`src/rtl/iram_loader_pkg.sv`:
```
// Shared definitions for the IRAM loader: FSM encoding and nibble/word geometry.
package loader_pkg;

  localparam int NIBBLES_PER_WORD = 4;
  localparam int WORD_W           = 16;
  localparam int NIBBLE_W         = WORD_W / NIBBLES_PER_WORD;
  localparam int NIB_CNT_W        = $clog2(NIBBLES_PER_WORD);

  typedef enum logic [2:0] {
    IDLE  = 3'd0,
    HDR   = 3'd1,
    LOAD  = 3'd2,
    WRITE = 3'd3,
    DONE  = 3'd4,
    ERR   = 3'd5
  } loader_state_t;

  // Only the header and payload phases consume nibbles from the pins.
  function automatic logic accepts_nibbles(input loader_state_t s);
    return (s == HDR) || (s == LOAD);
  endfunction

endpackage

```
`src/rtl/iram_loader_if.sv`:
```
// Nibble input stream plus IRAM write port, bundled for the loader and its environment.
interface iram_loader_if #(
  parameter int ADDR_W = 16
);
  import loader_pkg::*;

  logic [NIBBLE_W-1:0] datain;
  logic                din_valid;
  logic                din_ready;
  logic                mem_write_en;
  logic [ADDR_W-1:0]   mem_addr;
  logic [WORD_W-1:0]   mem_dataout;

  modport slave (
    input  datain,
    input  din_valid,
    output din_ready,
    output mem_write_en,
    output mem_addr,
    output mem_dataout
  );

  modport master (
    output datain,
    output din_valid,
    input  din_ready,
    input  mem_write_en,
    input  mem_addr,
    input  mem_dataout
  );

endinterface

```
`src/rtl/iram_loader_nibble_packer.sv`:
```
// Assembles MSB-first nibbles into words; word_complete fires combinationally on the
// accept that delivers the last nibble so the word is usable on that same edge.
module nibble_packer
  import loader_pkg::*;
(
  input  logic                clk,
  input  logic                reset_n,
  input  logic                accept,
  input  logic [NIBBLE_W-1:0] datain,
  output logic [WORD_W-1:0]   word,
  output logic                word_complete
);

  // Only the three older nibbles need storing; the newest one comes straight from datain.
  logic [WORD_W-NIBBLE_W-1:0] sh;
  logic [NIB_CNT_W-1:0]       cnt;

  always_ff @(posedge clk or negedge reset_n) begin
    if (!reset_n) begin
      sh  <= '0;
      cnt <= '0;
    end else if (accept) begin
      sh  <= {sh[WORD_W-2*NIBBLE_W-1:0], datain};
      cnt <= cnt + 1'b1;
    end
  end

  assign word          = {sh, datain};
  assign word_complete = accept && (cnt == NIB_CNT_W'(NIBBLES_PER_WORD - 1));

endmodule

```
`src/rtl/iram_loader.sv`:
```
// Streams a length-prefixed program from the nibble pins into IRAM while holding the core.
module iram_loader
  import loader_pkg::*;
#(
  parameter int ADDR_W    = 16,
  parameter int DEPTH     = 256,
  parameter int BASE_ADDR = 0
) (
  input  logic           clk,
  input  logic           reset_n,
  input  logic           start,
  iram_loader_if.slave   bus,
  output logic           core_hold,
  output logic           done,
  output logic           error
);

  localparam logic [ADDR_W-1:0] BASE    = ADDR_W'(BASE_ADDR);
  localparam logic [31:0]       DEPTH_U = DEPTH;

  loader_state_t     state, state_n;
  logic [WORD_W-1:0] word;
  logic              word_complete;
  logic              accept;
  logic [15:0]       len;
  logic [15:0]       word_cnt;
  logic [15:0]       word_cnt_inc;
  logic              last_word;
  logic              len_zero;
  logic              len_over;

  assign bus.din_ready    = accepts_nibbles(state);
  assign bus.mem_write_en = (state == WRITE);
  assign accept           = bus.din_valid && bus.din_ready;

  assign word_cnt_inc = word_cnt + 16'd1;
  assign last_word    = (word_cnt_inc == len);
  assign len_zero     = (word == '0);
  assign len_over     = ({16'd0, word} > DEPTH_U);

  nibble_packer u_packer (
    .clk           (clk),
    .reset_n       (reset_n),
    .accept        (accept),
    .datain        (bus.datain),
    .word          (word),
    .word_complete (word_complete)
  );

  always_ff @(posedge clk or negedge reset_n) begin
    if (!reset_n) state <= IDLE;
    else          state <= state_n;
  end

  always_comb begin
    state_n = state;
    unique case (state)
      IDLE:  if (start) state_n = HDR;
      HDR: begin
        if (word_complete) begin
          if (len_zero)      state_n = DONE;
          else if (len_over) state_n = ERR;
          else               state_n = LOAD;
        end
      end
      LOAD:  if (word_complete) state_n = WRITE;
      WRITE: state_n = last_word ? DONE : LOAD;
      DONE:  if (start) state_n = HDR;
      ERR:   if (start) state_n = HDR;
      default: state_n = IDLE;
    endcase
  end

  // Status flags, counters and the write port; start only matters outside a session.
  always_ff @(posedge clk or negedge reset_n) begin
    if (!reset_n) begin
      core_hold       <= 1'b0;
      done            <= 1'b0;
      error           <= 1'b0;
      len             <= '0;
      word_cnt        <= '0;
      bus.mem_addr    <= BASE;
      bus.mem_dataout <= '0;
    end else begin
      unique case (state)
        IDLE, DONE, ERR: begin
          if (start) begin
            core_hold <= 1'b1;
            done      <= 1'b0;
            error     <= 1'b0;
          end
        end
        HDR: begin
          if (word_complete) begin
            len          <= word;
            word_cnt     <= '0;
            bus.mem_addr <= BASE;
            if (len_zero) begin
              done      <= 1'b1;
              core_hold <= 1'b0;
            end else if (len_over) begin
              error     <= 1'b1;
            end
          end
        end
        LOAD: begin
          if (word_complete) bus.mem_dataout <= word;
        end
        WRITE: begin
          word_cnt     <= word_cnt_inc;
          bus.mem_addr <= bus.mem_addr + 1'b1;
          if (last_word) begin
            done      <= 1'b1;
            core_hold <= 1'b0;
          end
        end
        default: ;
      endcase
    end
  end

endmodule

```
`src/flat_wrapper.sv`:
```
// flat-port wrapper written by rule: the top's interface ports become plain ports
module iram_loader_flat import loader_pkg::*;
#(
  parameter int ADDR_W    = 16,
  parameter int DEPTH     = 256,
  parameter int BASE_ADDR = 0
)
  (clk, reset_n, start, core_hold, done, error, bus_datain, bus_din_valid, bus_din_ready, bus_mem_write_en, bus_mem_addr, bus_mem_dataout);
  iram_loader_if #(.ADDR_W(ADDR_W)) bus_i ();
  input  logic clk;
  input  logic reset_n;
  input  logic start;
  output logic core_hold;
  output logic done;
  output logic error;
  input wire logic [$bits(bus_i.datain)-1:0] bus_datain;
  input wire logic [$bits(bus_i.din_valid)-1:0] bus_din_valid;
  output wire logic [$bits(bus_i.din_ready)-1:0] bus_din_ready;
  output wire logic [$bits(bus_i.mem_write_en)-1:0] bus_mem_write_en;
  output wire logic [$bits(bus_i.mem_addr)-1:0] bus_mem_addr;
  output wire logic [$bits(bus_i.mem_dataout)-1:0] bus_mem_dataout;
  assign bus_i.datain = bus_datain;
  assign bus_i.din_valid = bus_din_valid;
  assign bus_din_ready = bus_i.din_ready;
  assign bus_mem_write_en = bus_i.mem_write_en;
  assign bus_mem_addr = bus_i.mem_addr;
  assign bus_mem_dataout = bus_i.mem_dataout;
  iram_loader #(.ADDR_W(ADDR_W), .DEPTH(DEPTH), .BASE_ADDR(BASE_ADDR)) u_core (.clk(clk), .reset_n(reset_n), .start(start), .bus(bus_i), .core_hold(core_hold), .done(done), .error(error));
endmodule
```
`config.mk`:
```
export PLATFORM = ihp-sg13g2
export DESIGN_NAME = iram_loader_flat
export DESIGN_NICKNAME = d
export VERILOG_FILES = /design/src/rtl/iram_loader_pkg.sv /design/src/rtl/iram_loader_if.sv /design/src/rtl/iram_loader_nibble_packer.sv /design/src/rtl/iram_loader.sv /design/src/flat_wrapper.sv
export SDC_FILE = /design/constraint.sdc
export NUM_CORES = 1
export LEC_CHECK = 0
export BUFFER_PORTS_ARGS = -buffer_cell sg13g2_buf_2
export CAP_MARGIN = 20
export CORE_ASPECT_RATIO = 0.7
export CORE_MARGIN = 20
export CORE_UTILIZATION = 55
export CTS_BUF_LIST = sg13g2_buf_8
export CTS_CLUSTER_SIZE = 8
export DETAILED_ROUTE_END_ITERATION = 6
export HOLD_SLACK_MARGIN = 0.12
export PLACE_DENSITY = 0.77
export SETUP_SLACK_MARGIN = 0.1
export SLEW_MARGIN = 20
export SYNTH_ARGS = -nofsm -noshare
export SYNTH_HDL_FRONTEND = slang
export SYNTH_SLANG_ARGS = --single-unit
```
`constraint.sdc`:
```
create_clock -name clk -period 1.87 [get_ports clk]
set_clock_uncertainty 0.15 [all_clocks]
set_input_delay 0.187 -clock clk [delete_from_list [all_inputs] [get_ports clk]]
set_output_delay 0.187 -clock clk [all_outputs]
set_load 0.1 [all_outputs]
```
==> flow_metrics.py, run 1 <==
metrics = {
    "route": {
        "routed_wirelength_um": 14020,
        "drt-pass1-iter-count": 4,
        "routed_wire_length_per_instance_um": 26.81,
        "route.antenna.remaining_nets": 0,
        "total_number_of_vias": 3380,
        "post-route-drc-count": 0,
        "first_iter_violations": 200,
        "viasPerCell": 6.463,
    },
    "critical_path": {
        "startpoint_type": "flop",
        "crit_path_max_fanout": 7,
        "crit_path_end_kind": "flop",
        "critical_path_at_ns": 1.68,
        "timing_worst_setup_path_type": "reg -> reg",
        "timing.reg2reg.setup_slack_ns": 0.15,
        "cp.required_ns": 1.84,
    },
    "grt": {
        "global_route_wire_length_before_repair_um": 22110,
        "grt_max_degree": 17,
        "global_route.usage.total": 0.07455,
        "grt_overflow": 0,
        "antenna_found_initial": 0,
        "via_count_of_the_first_global_routing_pass": 3457,
    },
    "power": {
        "p_clk_frac": 0.168,
        "leakagePower_nw": 344.6,
        "pwr-share-seq": 0.530,
        "power.ir.vdd_worst_mv": 6.980,
        "cellInternalPower_w": 0.004716,
        "p_sw_w": 0.002214,
        "netSwitchingFraction": 0.3195,
        "power.total_w": 0.006930,
        "combinationalPowerShare": 0.303,
        "power_density_nw_per_um2": 777.9,
    },
    "cts": {
        "ctsLongestPathBuffers": 2,
        "clock_slew_seen_by_the_registers_of_the_worst_setup_and_hold_paths_ns": 0.03,
        "cts_tree": "built",
        "buffer_cell_driving_the_clock_tree_root": "sg13g2_buf_8",
        "htree_num_levels": 4,
        "tritoncts.num_buffers": 17,
        "cts.sink_count": 84,
        "worstSkewPairLatency_ns": 0.23,
    },
    "sta": {
        "finalCritPeriodShare": 0.9175,
        "slew_violations": 0,
        "timing.final.crit_period_ns": 1.716,
        "setup-tns-final_ns": 0,
        "drv_fanout": 1,
        "final_hold_viol_count": 0,
        "setup_slack_ns": 0.1542,
        "timing.max_slew.rel_slack": 0.9035,
        "finalSetupViolations": 0,
        "max_slew.worst_pin.slew_ns": 0.2420,
        "fmax_ghz": 0.5828,
        "grt_setup_unrepaired": "true",
    },
    "cells_and_area": {
        "design.final.nets": 521,
        "post_route_cells_drive_above_1_share": 0.1625,
        "syn2layout_area_growth_pct": 13.45,
        "insertedDiodeCount": 0,
    },
    "yosys": {
        "synth_top_area_share": 0.5240,
        "netlist.top_cell.by_area": "sg13g2_dfrbpq_1",
        "post_synth_main_area_contributors": "sg13g2_dfrbpq_1 (52%), sg13g2_mux2_1 (12%), sg13g2_o21ai_1 (5.0%)",
        "synth-seq-area-share": 0.5240,
        "synth_warnings": 1,
        "syn-cell-area_um2": 7853,
        "flop_and_latch_count_out_of_synthesis": 84,
        "synth_fp_nets": 432,
        "yosys.cell_count.top_type": "sg13g2_dfrbpq_1",
        "synth_flop_cell": "sg13g2_dfrbpq_1",
        "syn_area_per_cell_um2": 18.52,
        "postSynthCellCount": 424,
        "synth_cell_types": 31,
        "synth_top_cells_by_count": "sg13g2_dfrbpq_1 (84), sg13g2_mux2_1 (51), sg13g2_o21ai_1 (43)",
    },
    "die": {
        "fp.dieW_um": 182.8,
        "io_pins": 45,
        "dieArea_um2": 25590,
        "floorplan.initialDensity": 0.5829,
        "std_cell_rows": 25,
        "coreArea_um2": 13470,
        "floorplan.die.height_um": 140.0,
        "tapCellCount": 0,
    },
    "placement": {
        "dp_hpwl_um": 10380,
        "routabilityCongestion": 0.5094,
        "port_buffers": 44,
        "placement.setup.worst_slack_ns": 0.08347,
    },
    "flow_run": {
        "max_cap_viol_count": 0,
    },
    "outcome": {
        "failed_checks": "max-fanout violations",
        "status": "finished with violations",
    },
    "hold_path": {
        "timing.hold.worst.class": "reg -> reg",
    },
}
==> routing by layer <==
metal   GRT usage  up-vias  routed length [µm]
Metal5          0        -                  15
Metal4  0.0005328        2                 425
Metal3     0.1249       88                6528
Metal2     0.1792     1559                7052
Metal1          -     1731                   -
==> state kept, by name, summed over array words and instances (netlist names) <==
register and flops:
u_core.bus.mem_addr 16, u_core.bus.mem_dataout 16, u_core.len 16, u_core.word_cnt 16, u_core.u_packer.sh 12, u_core.state 3, u_core.u_packer.cnt 2, u_core.core_hold 1
u_core.done 1, u_core.error 1
==> stage by stage <==
step                      area (µm²)  utilization  std cells  hold slack [ns]
after global routing            8909       0.6613        523           0.1745
after floorplan                 7856            -        424           0.1203
after CTS                       8836       0.6559        519           0.1458
after detailed placement        8201       0.6088        479           0.1371
final                           8909       0.6613        523           0.1506
after global placement          8201       0.6088        479           0.1343
==> placed cells by master (no fill, tap or decap) <==
cell type / instances
sg13g2_nor4_2: 4
sg13g2_a21oi_1: 16
sg13g2_a22oi_1: 4
sg13g2_o21ai_1: 43
sg13g2_nand2_1: 28
sg13g2_nand3_1: 22
sg13g2_inv_1: 28
sg13g2_nand4_1: 8
sg13g2_a221oi_1: 3
sg13g2_xor2_1: 7
sg13g2_or4_1: 2
sg13g2_nor3_2: 3
sg13g2_nor3_1: 8
sg13g2_or2_1: 3
sg13g2_nand2b_1: 6
sg13g2_dlygate4sd3_1: 7
sg13g2_buf_4: 1
sg13g2_nor2_2: 1
sg13g2_a21o_1: 9
sg13g2_and2_1: 2
sg13g2_and3_2: 1
sg13g2_and4_1: 2
sg13g2_or3_1: 2
sg13g2_nor2_1: 33
sg13g2_dfrbpq_1: 78
sg13g2_buf_2: 52
sg13g2_nor2b_1: 9
sg13g2_buf_1: 43
sg13g2_xnor2_1: 15
sg13g2_nand3b_1: 4
sg13g2_dfrbpq_2: 6
sg13g2_nor4_1: 3
sg13g2_mux2_1: 51
sg13g2_buf_8: 17
sg13g2_and3_1: 2
==> worst paths after layout <==
path	from	to	cells after the start
worst min-delay path	u_core.u_packer.cnt[1]	u_core.u_packer.cnt[1]	1
min in group asynchronous	reset_n	u_core.bus.mem_addr[9]	2
worst min register to register	u_core.u_packer.cnt[1]	u_core.u_packer.cnt[1]	1
worst max register to register	u_core.word_cnt[9]	u_core.state[2]	8
worst max-delay path	u_core.word_cnt[9]	u_core.state[2]	8
max in group asynchronous	reset_n	u_core.error	4
==> power groups by stage <==
| stage | Sequential [W] | Combinational [W] | Clock (W) |
|---|---|---|---|
| final | 0.00367 | 0.00210 | 0.00116 |
| after global routing | 0.00374 | 0.00224 | 0.00125 |
| after CTS | 0.00367 | 0.00208 | 0.00118 |
| after detailed placement | 0.00369 | 0.00206 | 0 |
| after global placement | 0.00367 | 0.00202 | 0 |
| after floorplan | 0.00424 | 0.00105 | 0 |
==> what timing repair did <==
action                     4_1_cts  5_1_grt
hold endpoints to repair        18        0
setup endpoints to repair        3       25
hold buffers                     7        0
resized for setup                2       11
setup buffers                    4        4
pin swaps                        3       10
==> cells by family after synthesis <==
kind of cell	count (synthesis)	share of synthesized area
AOI/OAI and AO/OA	75	0.09379
xor gates and xnor gates	22	0.04067
buffers and inverters	49	0.05915
DFF	84	0.5240
muxes	51	0.1178
and+or+nand+nor	143	0.1645
==> area by class of cell <==
cell class | count | area [µm²]
inverter | 16 | 87.09
clock inverter | 12 | 65.32
fill | 629 | 4563
multi-input combinational | 291 | 3317
clock buffer | 17 | 401.0
sequential | 84 | 4126
timing repair buffer | 103 | 912.6
==> worst max-delay path: stages (launching register included) <==
cell	delay, ns
sg13g2_dfrbpq_1	0.25
sg13g2_nand3_1	0.17
sg13g2_buf_1	0.13
sg13g2_buf_1	0.11
sg13g2_nor4_2	0.15
sg13g2_xnor2_1	0.15
sg13g2_nor3_2	0.15
sg13g2_and4_1	0.22
sg13g2_a21o_1	0.12
(Power assumes the default switching activity.)
==> run 2, diff against run 1 <==
CELL_PAD_IN_SITES_DETAIL_PLACEMENT = 0   (was unset)
CELL_PAD_IN_SITES_GLOBAL_PLACEMENT = 2   (was unset)
CORE_UTILIZATION = 42   (was 55)
GPL_ROUTABILITY_DRIVEN = 0   (was unset)
PLACE_DENSITY = unset   (was 0.77)
PLACE_DENSITY_LB_ADDON = 0.1   (was unset)
==> run 2 against run 1 <==
Against the previous run: the run still ends with max-fanout violations unresolved; clock-buffer cell count is the same; setup slack better by 0.019 ns; fmax rose by 1.1%; critical path depth decreased by 2.
==> flow_metrics.py, run 2 (synthesized netlist as in run 1, its figures left out) <==
metrics = {
    "hold_path": {
        "min_delay_path_depth": 1,
        "worst_hold_path.endpoint": "u_core.u_packer.cnt[1]",
        "min-delay-start": "u_core.u_packer.cnt[1]",
        "timing.hold.worst.class": "reg -> reg",
    },
    "cells_and_area": {
        "final_cells": 527,
        "mostFrequentLayoutCells": "sg13g2_dfrbpq_1 (80), sg13g2_mux2_1 (51), sg13g2_buf_2 (51)",
        "layout.area.seq_um2": 4122,
        "syn2layout_area_growth_pct": 14.07,
        "post_route_cells_drive_above_1_share": 0.1613,
        "area_occupied_by_multi_input_gates_um2": 3324,
        "final_common_cell": "sg13g2_dfrbpq_1",
        "nFillCells": 1026,
        "design.final.nets": 522,
        "final_cell_area_um2": 8958,
        "insertedDiodeCount": 0,
    },
    "route": {
        "total_number_of_vias": 3282,
        "drt-pass1-iter-count": 4,
        "routed_wirelength_um": 14550,
        "first_iter_violations": 94,
        "viasPerCell": 6.228,
        "routed_wire_length_per_instance_um": 27.61,
        "post-route-drc-count": 0,
        "route.antenna.remaining_nets": 0,
    },
    "outcome": {
        "status": "finished with violations",
        "failed_checks": "max-fanout violations",
    },
    "die": {
        "floorplan.initialDensity": 0.4389,
        "dieArea_um2": 31410,
        "io_pins": 45,
        "floorplan.die.height_um": 154.4,
        "std_cell_rows": 29,
        "fp.dieW_um": 203.4,
        "tapCellCount": 0,
        "coreArea_um2": 17890,
    },
    "cts": {
        "worstSkewPairLatency_ns": 0.23,
        "buffer_cell_driving_the_clock_tree_root": "sg13g2_buf_8",
        "cts_tree": "built",
        "tritoncts.num_buffers": 17,
        "htree_num_levels": 4,
        "cts.sink_count": 84,
        "ctsLongestPathBuffers": 2,
        "clock_slew_seen_by_the_registers_of_the_worst_setup_and_hold_paths_ns": 0.03,
    },
    "critical_path": {
        "crit_path_max_fanout": 5,
        "r2r.worst_path.cells": 6,
        "critical_path_at_ns": 1.66,
        "timing_worst_setup_path_type": "reg -> reg",
        "r2r-end": "u_core.state[2]",
        "timing.reg2reg.setup_slack_ns": 0.17,
        "crit_path_end_kind": "flop",
        "startpoint_type": "flop",
        "crit-reg2reg-launch": "u_core.word_cnt[8]",
        "cp.required_ns": 1.83,
    },
    "sta": {
        "setup-tns-final_ns": 0,
        "fmax_ghz": 0.5894,
        "max_slew.worst_pin.slew_ns": 0.2458,
        "finalSetupViolations": 0,
        "finalCritPeriodShare": 0.9072,
        "drv_fanout": 1,
        "grt_setup_unrepaired": "true",
        "slew_violations": 0,
        "timing.final.crit_period_ns": 1.697,
        "timing.max_slew.rel_slack": 0.9020,
        "final_hold_viol_count": 0,
    },
    "power": {
        "leakagePower_nw": 605.5,
        "power_density_nw_per_um2": 772.7,
        "power.ir.vdd_worst_mv": 7.739,
    },
    "grt": {
        "grt_overflow": 0,
        "via_count_of_the_first_global_routing_pass": 3477,
        "global_route.usage.total": 0.06364,
        "antenna_found_initial": 0,
        "grt_max_degree": 17,
        "global_route_wire_length_before_repair_um": 22830,
    },
    "placement": {
        "placement.cell_area_um2": 8239,
        "dp_hpwl_um": 11080,
        "port_buffers": 44,
        "place_inst": 481,
    },
    "flow_run": {
        "max_cap_viol_count": 0,
    },
}
-- run 2: where the power goes --
| group | total, W | internal [W] | switching, W |
|---|---|---|---|
| combinational | 0.00208 | 0.000752 | 0.00133 |
| clock | 0.00118 | 0.000686 | 0.000489 |
| sequential | 0.00367 | 0.00329 | 0.000381 |
| total | 0.00692 | 0.00472 | 0.00220 |
-- run 2: how the worst max path moves through the flow --
stage                            from                       to  slack, ns
4_1_cts            u_core.word_cnt[1]          u_core.state[2]       0.10
5_1_grt            u_core.word_cnt[2]          u_core.state[2]        0.1
2_1_floorplan  u_core.bus.mem_addr[2]  u_core.bus.mem_addr[15]       0.11
3_3_place_gp       u_core.word_cnt[8]          u_core.state[2]       0.12
3_5_place_dp       u_core.word_cnt[8]          u_core.state[2]       0.11
6_report           u_core.word_cnt[8]          u_core.state[2]       0.17
-- run 2: stage by stage --
stage	worst slack, ns	util	hold slack (ns)	total power [W]
after floorplan	0.1133	-	0.1203	0.005284
after global placement	0.1206	0.4605	0.1396	0.005760
after detailed placement	0.1134	0.4605	0.1405	0.005767
after CTS	0.1039	0.4943	0.1488	0.006964
after global routing	0.09541	0.5007	0.1562	0.007235
final	0.1735	0.5007	0.1449	0.006922
-- run 2: metal layers --
metal / vias up / GRT usage / wire, µm
Metal1: 1728 / - / -
Metal2: 1535 / 0.1417 / 7241
Metal3: 19 / 0.1155 / 7263
Metal4: 0 / 0 / 47
Metal5: - / 0 / 0
-- run 2: layout make-up --
type	count	share of cell area
flip-flops and latches	84	0.4602
multi-input cells	291	0.3711
repair buffers	104	0.1051
clock inverters	15	0.009115
inverters	16	0.009723
clock buffers	17	0.04476
-- run 2: worst max-delay path, stage by stage, from the launching register on --
cell and delay (ns):
sg13g2_dfrbpq_1 0.26, sg13g2_nand3_1 0.18, sg13g2_nor4_2 0.25, sg13g2_mux2_1 0.24, sg13g2_a221oi_1 0.18, sg13g2_and4_1 0.20
sg13g2_a21o_1 0.12
-- run 2: timing repair --
action | CTS | global route
setup buffers | 1 | 6
hold buffers | 7 | 0
endpoints found under the setup margin | 1 | 6
gates resized for setup | 0 | 11
gates cloned | 0 | 0
pin swaps | 1 | 7
hold endpoints to repair | 19 | 0
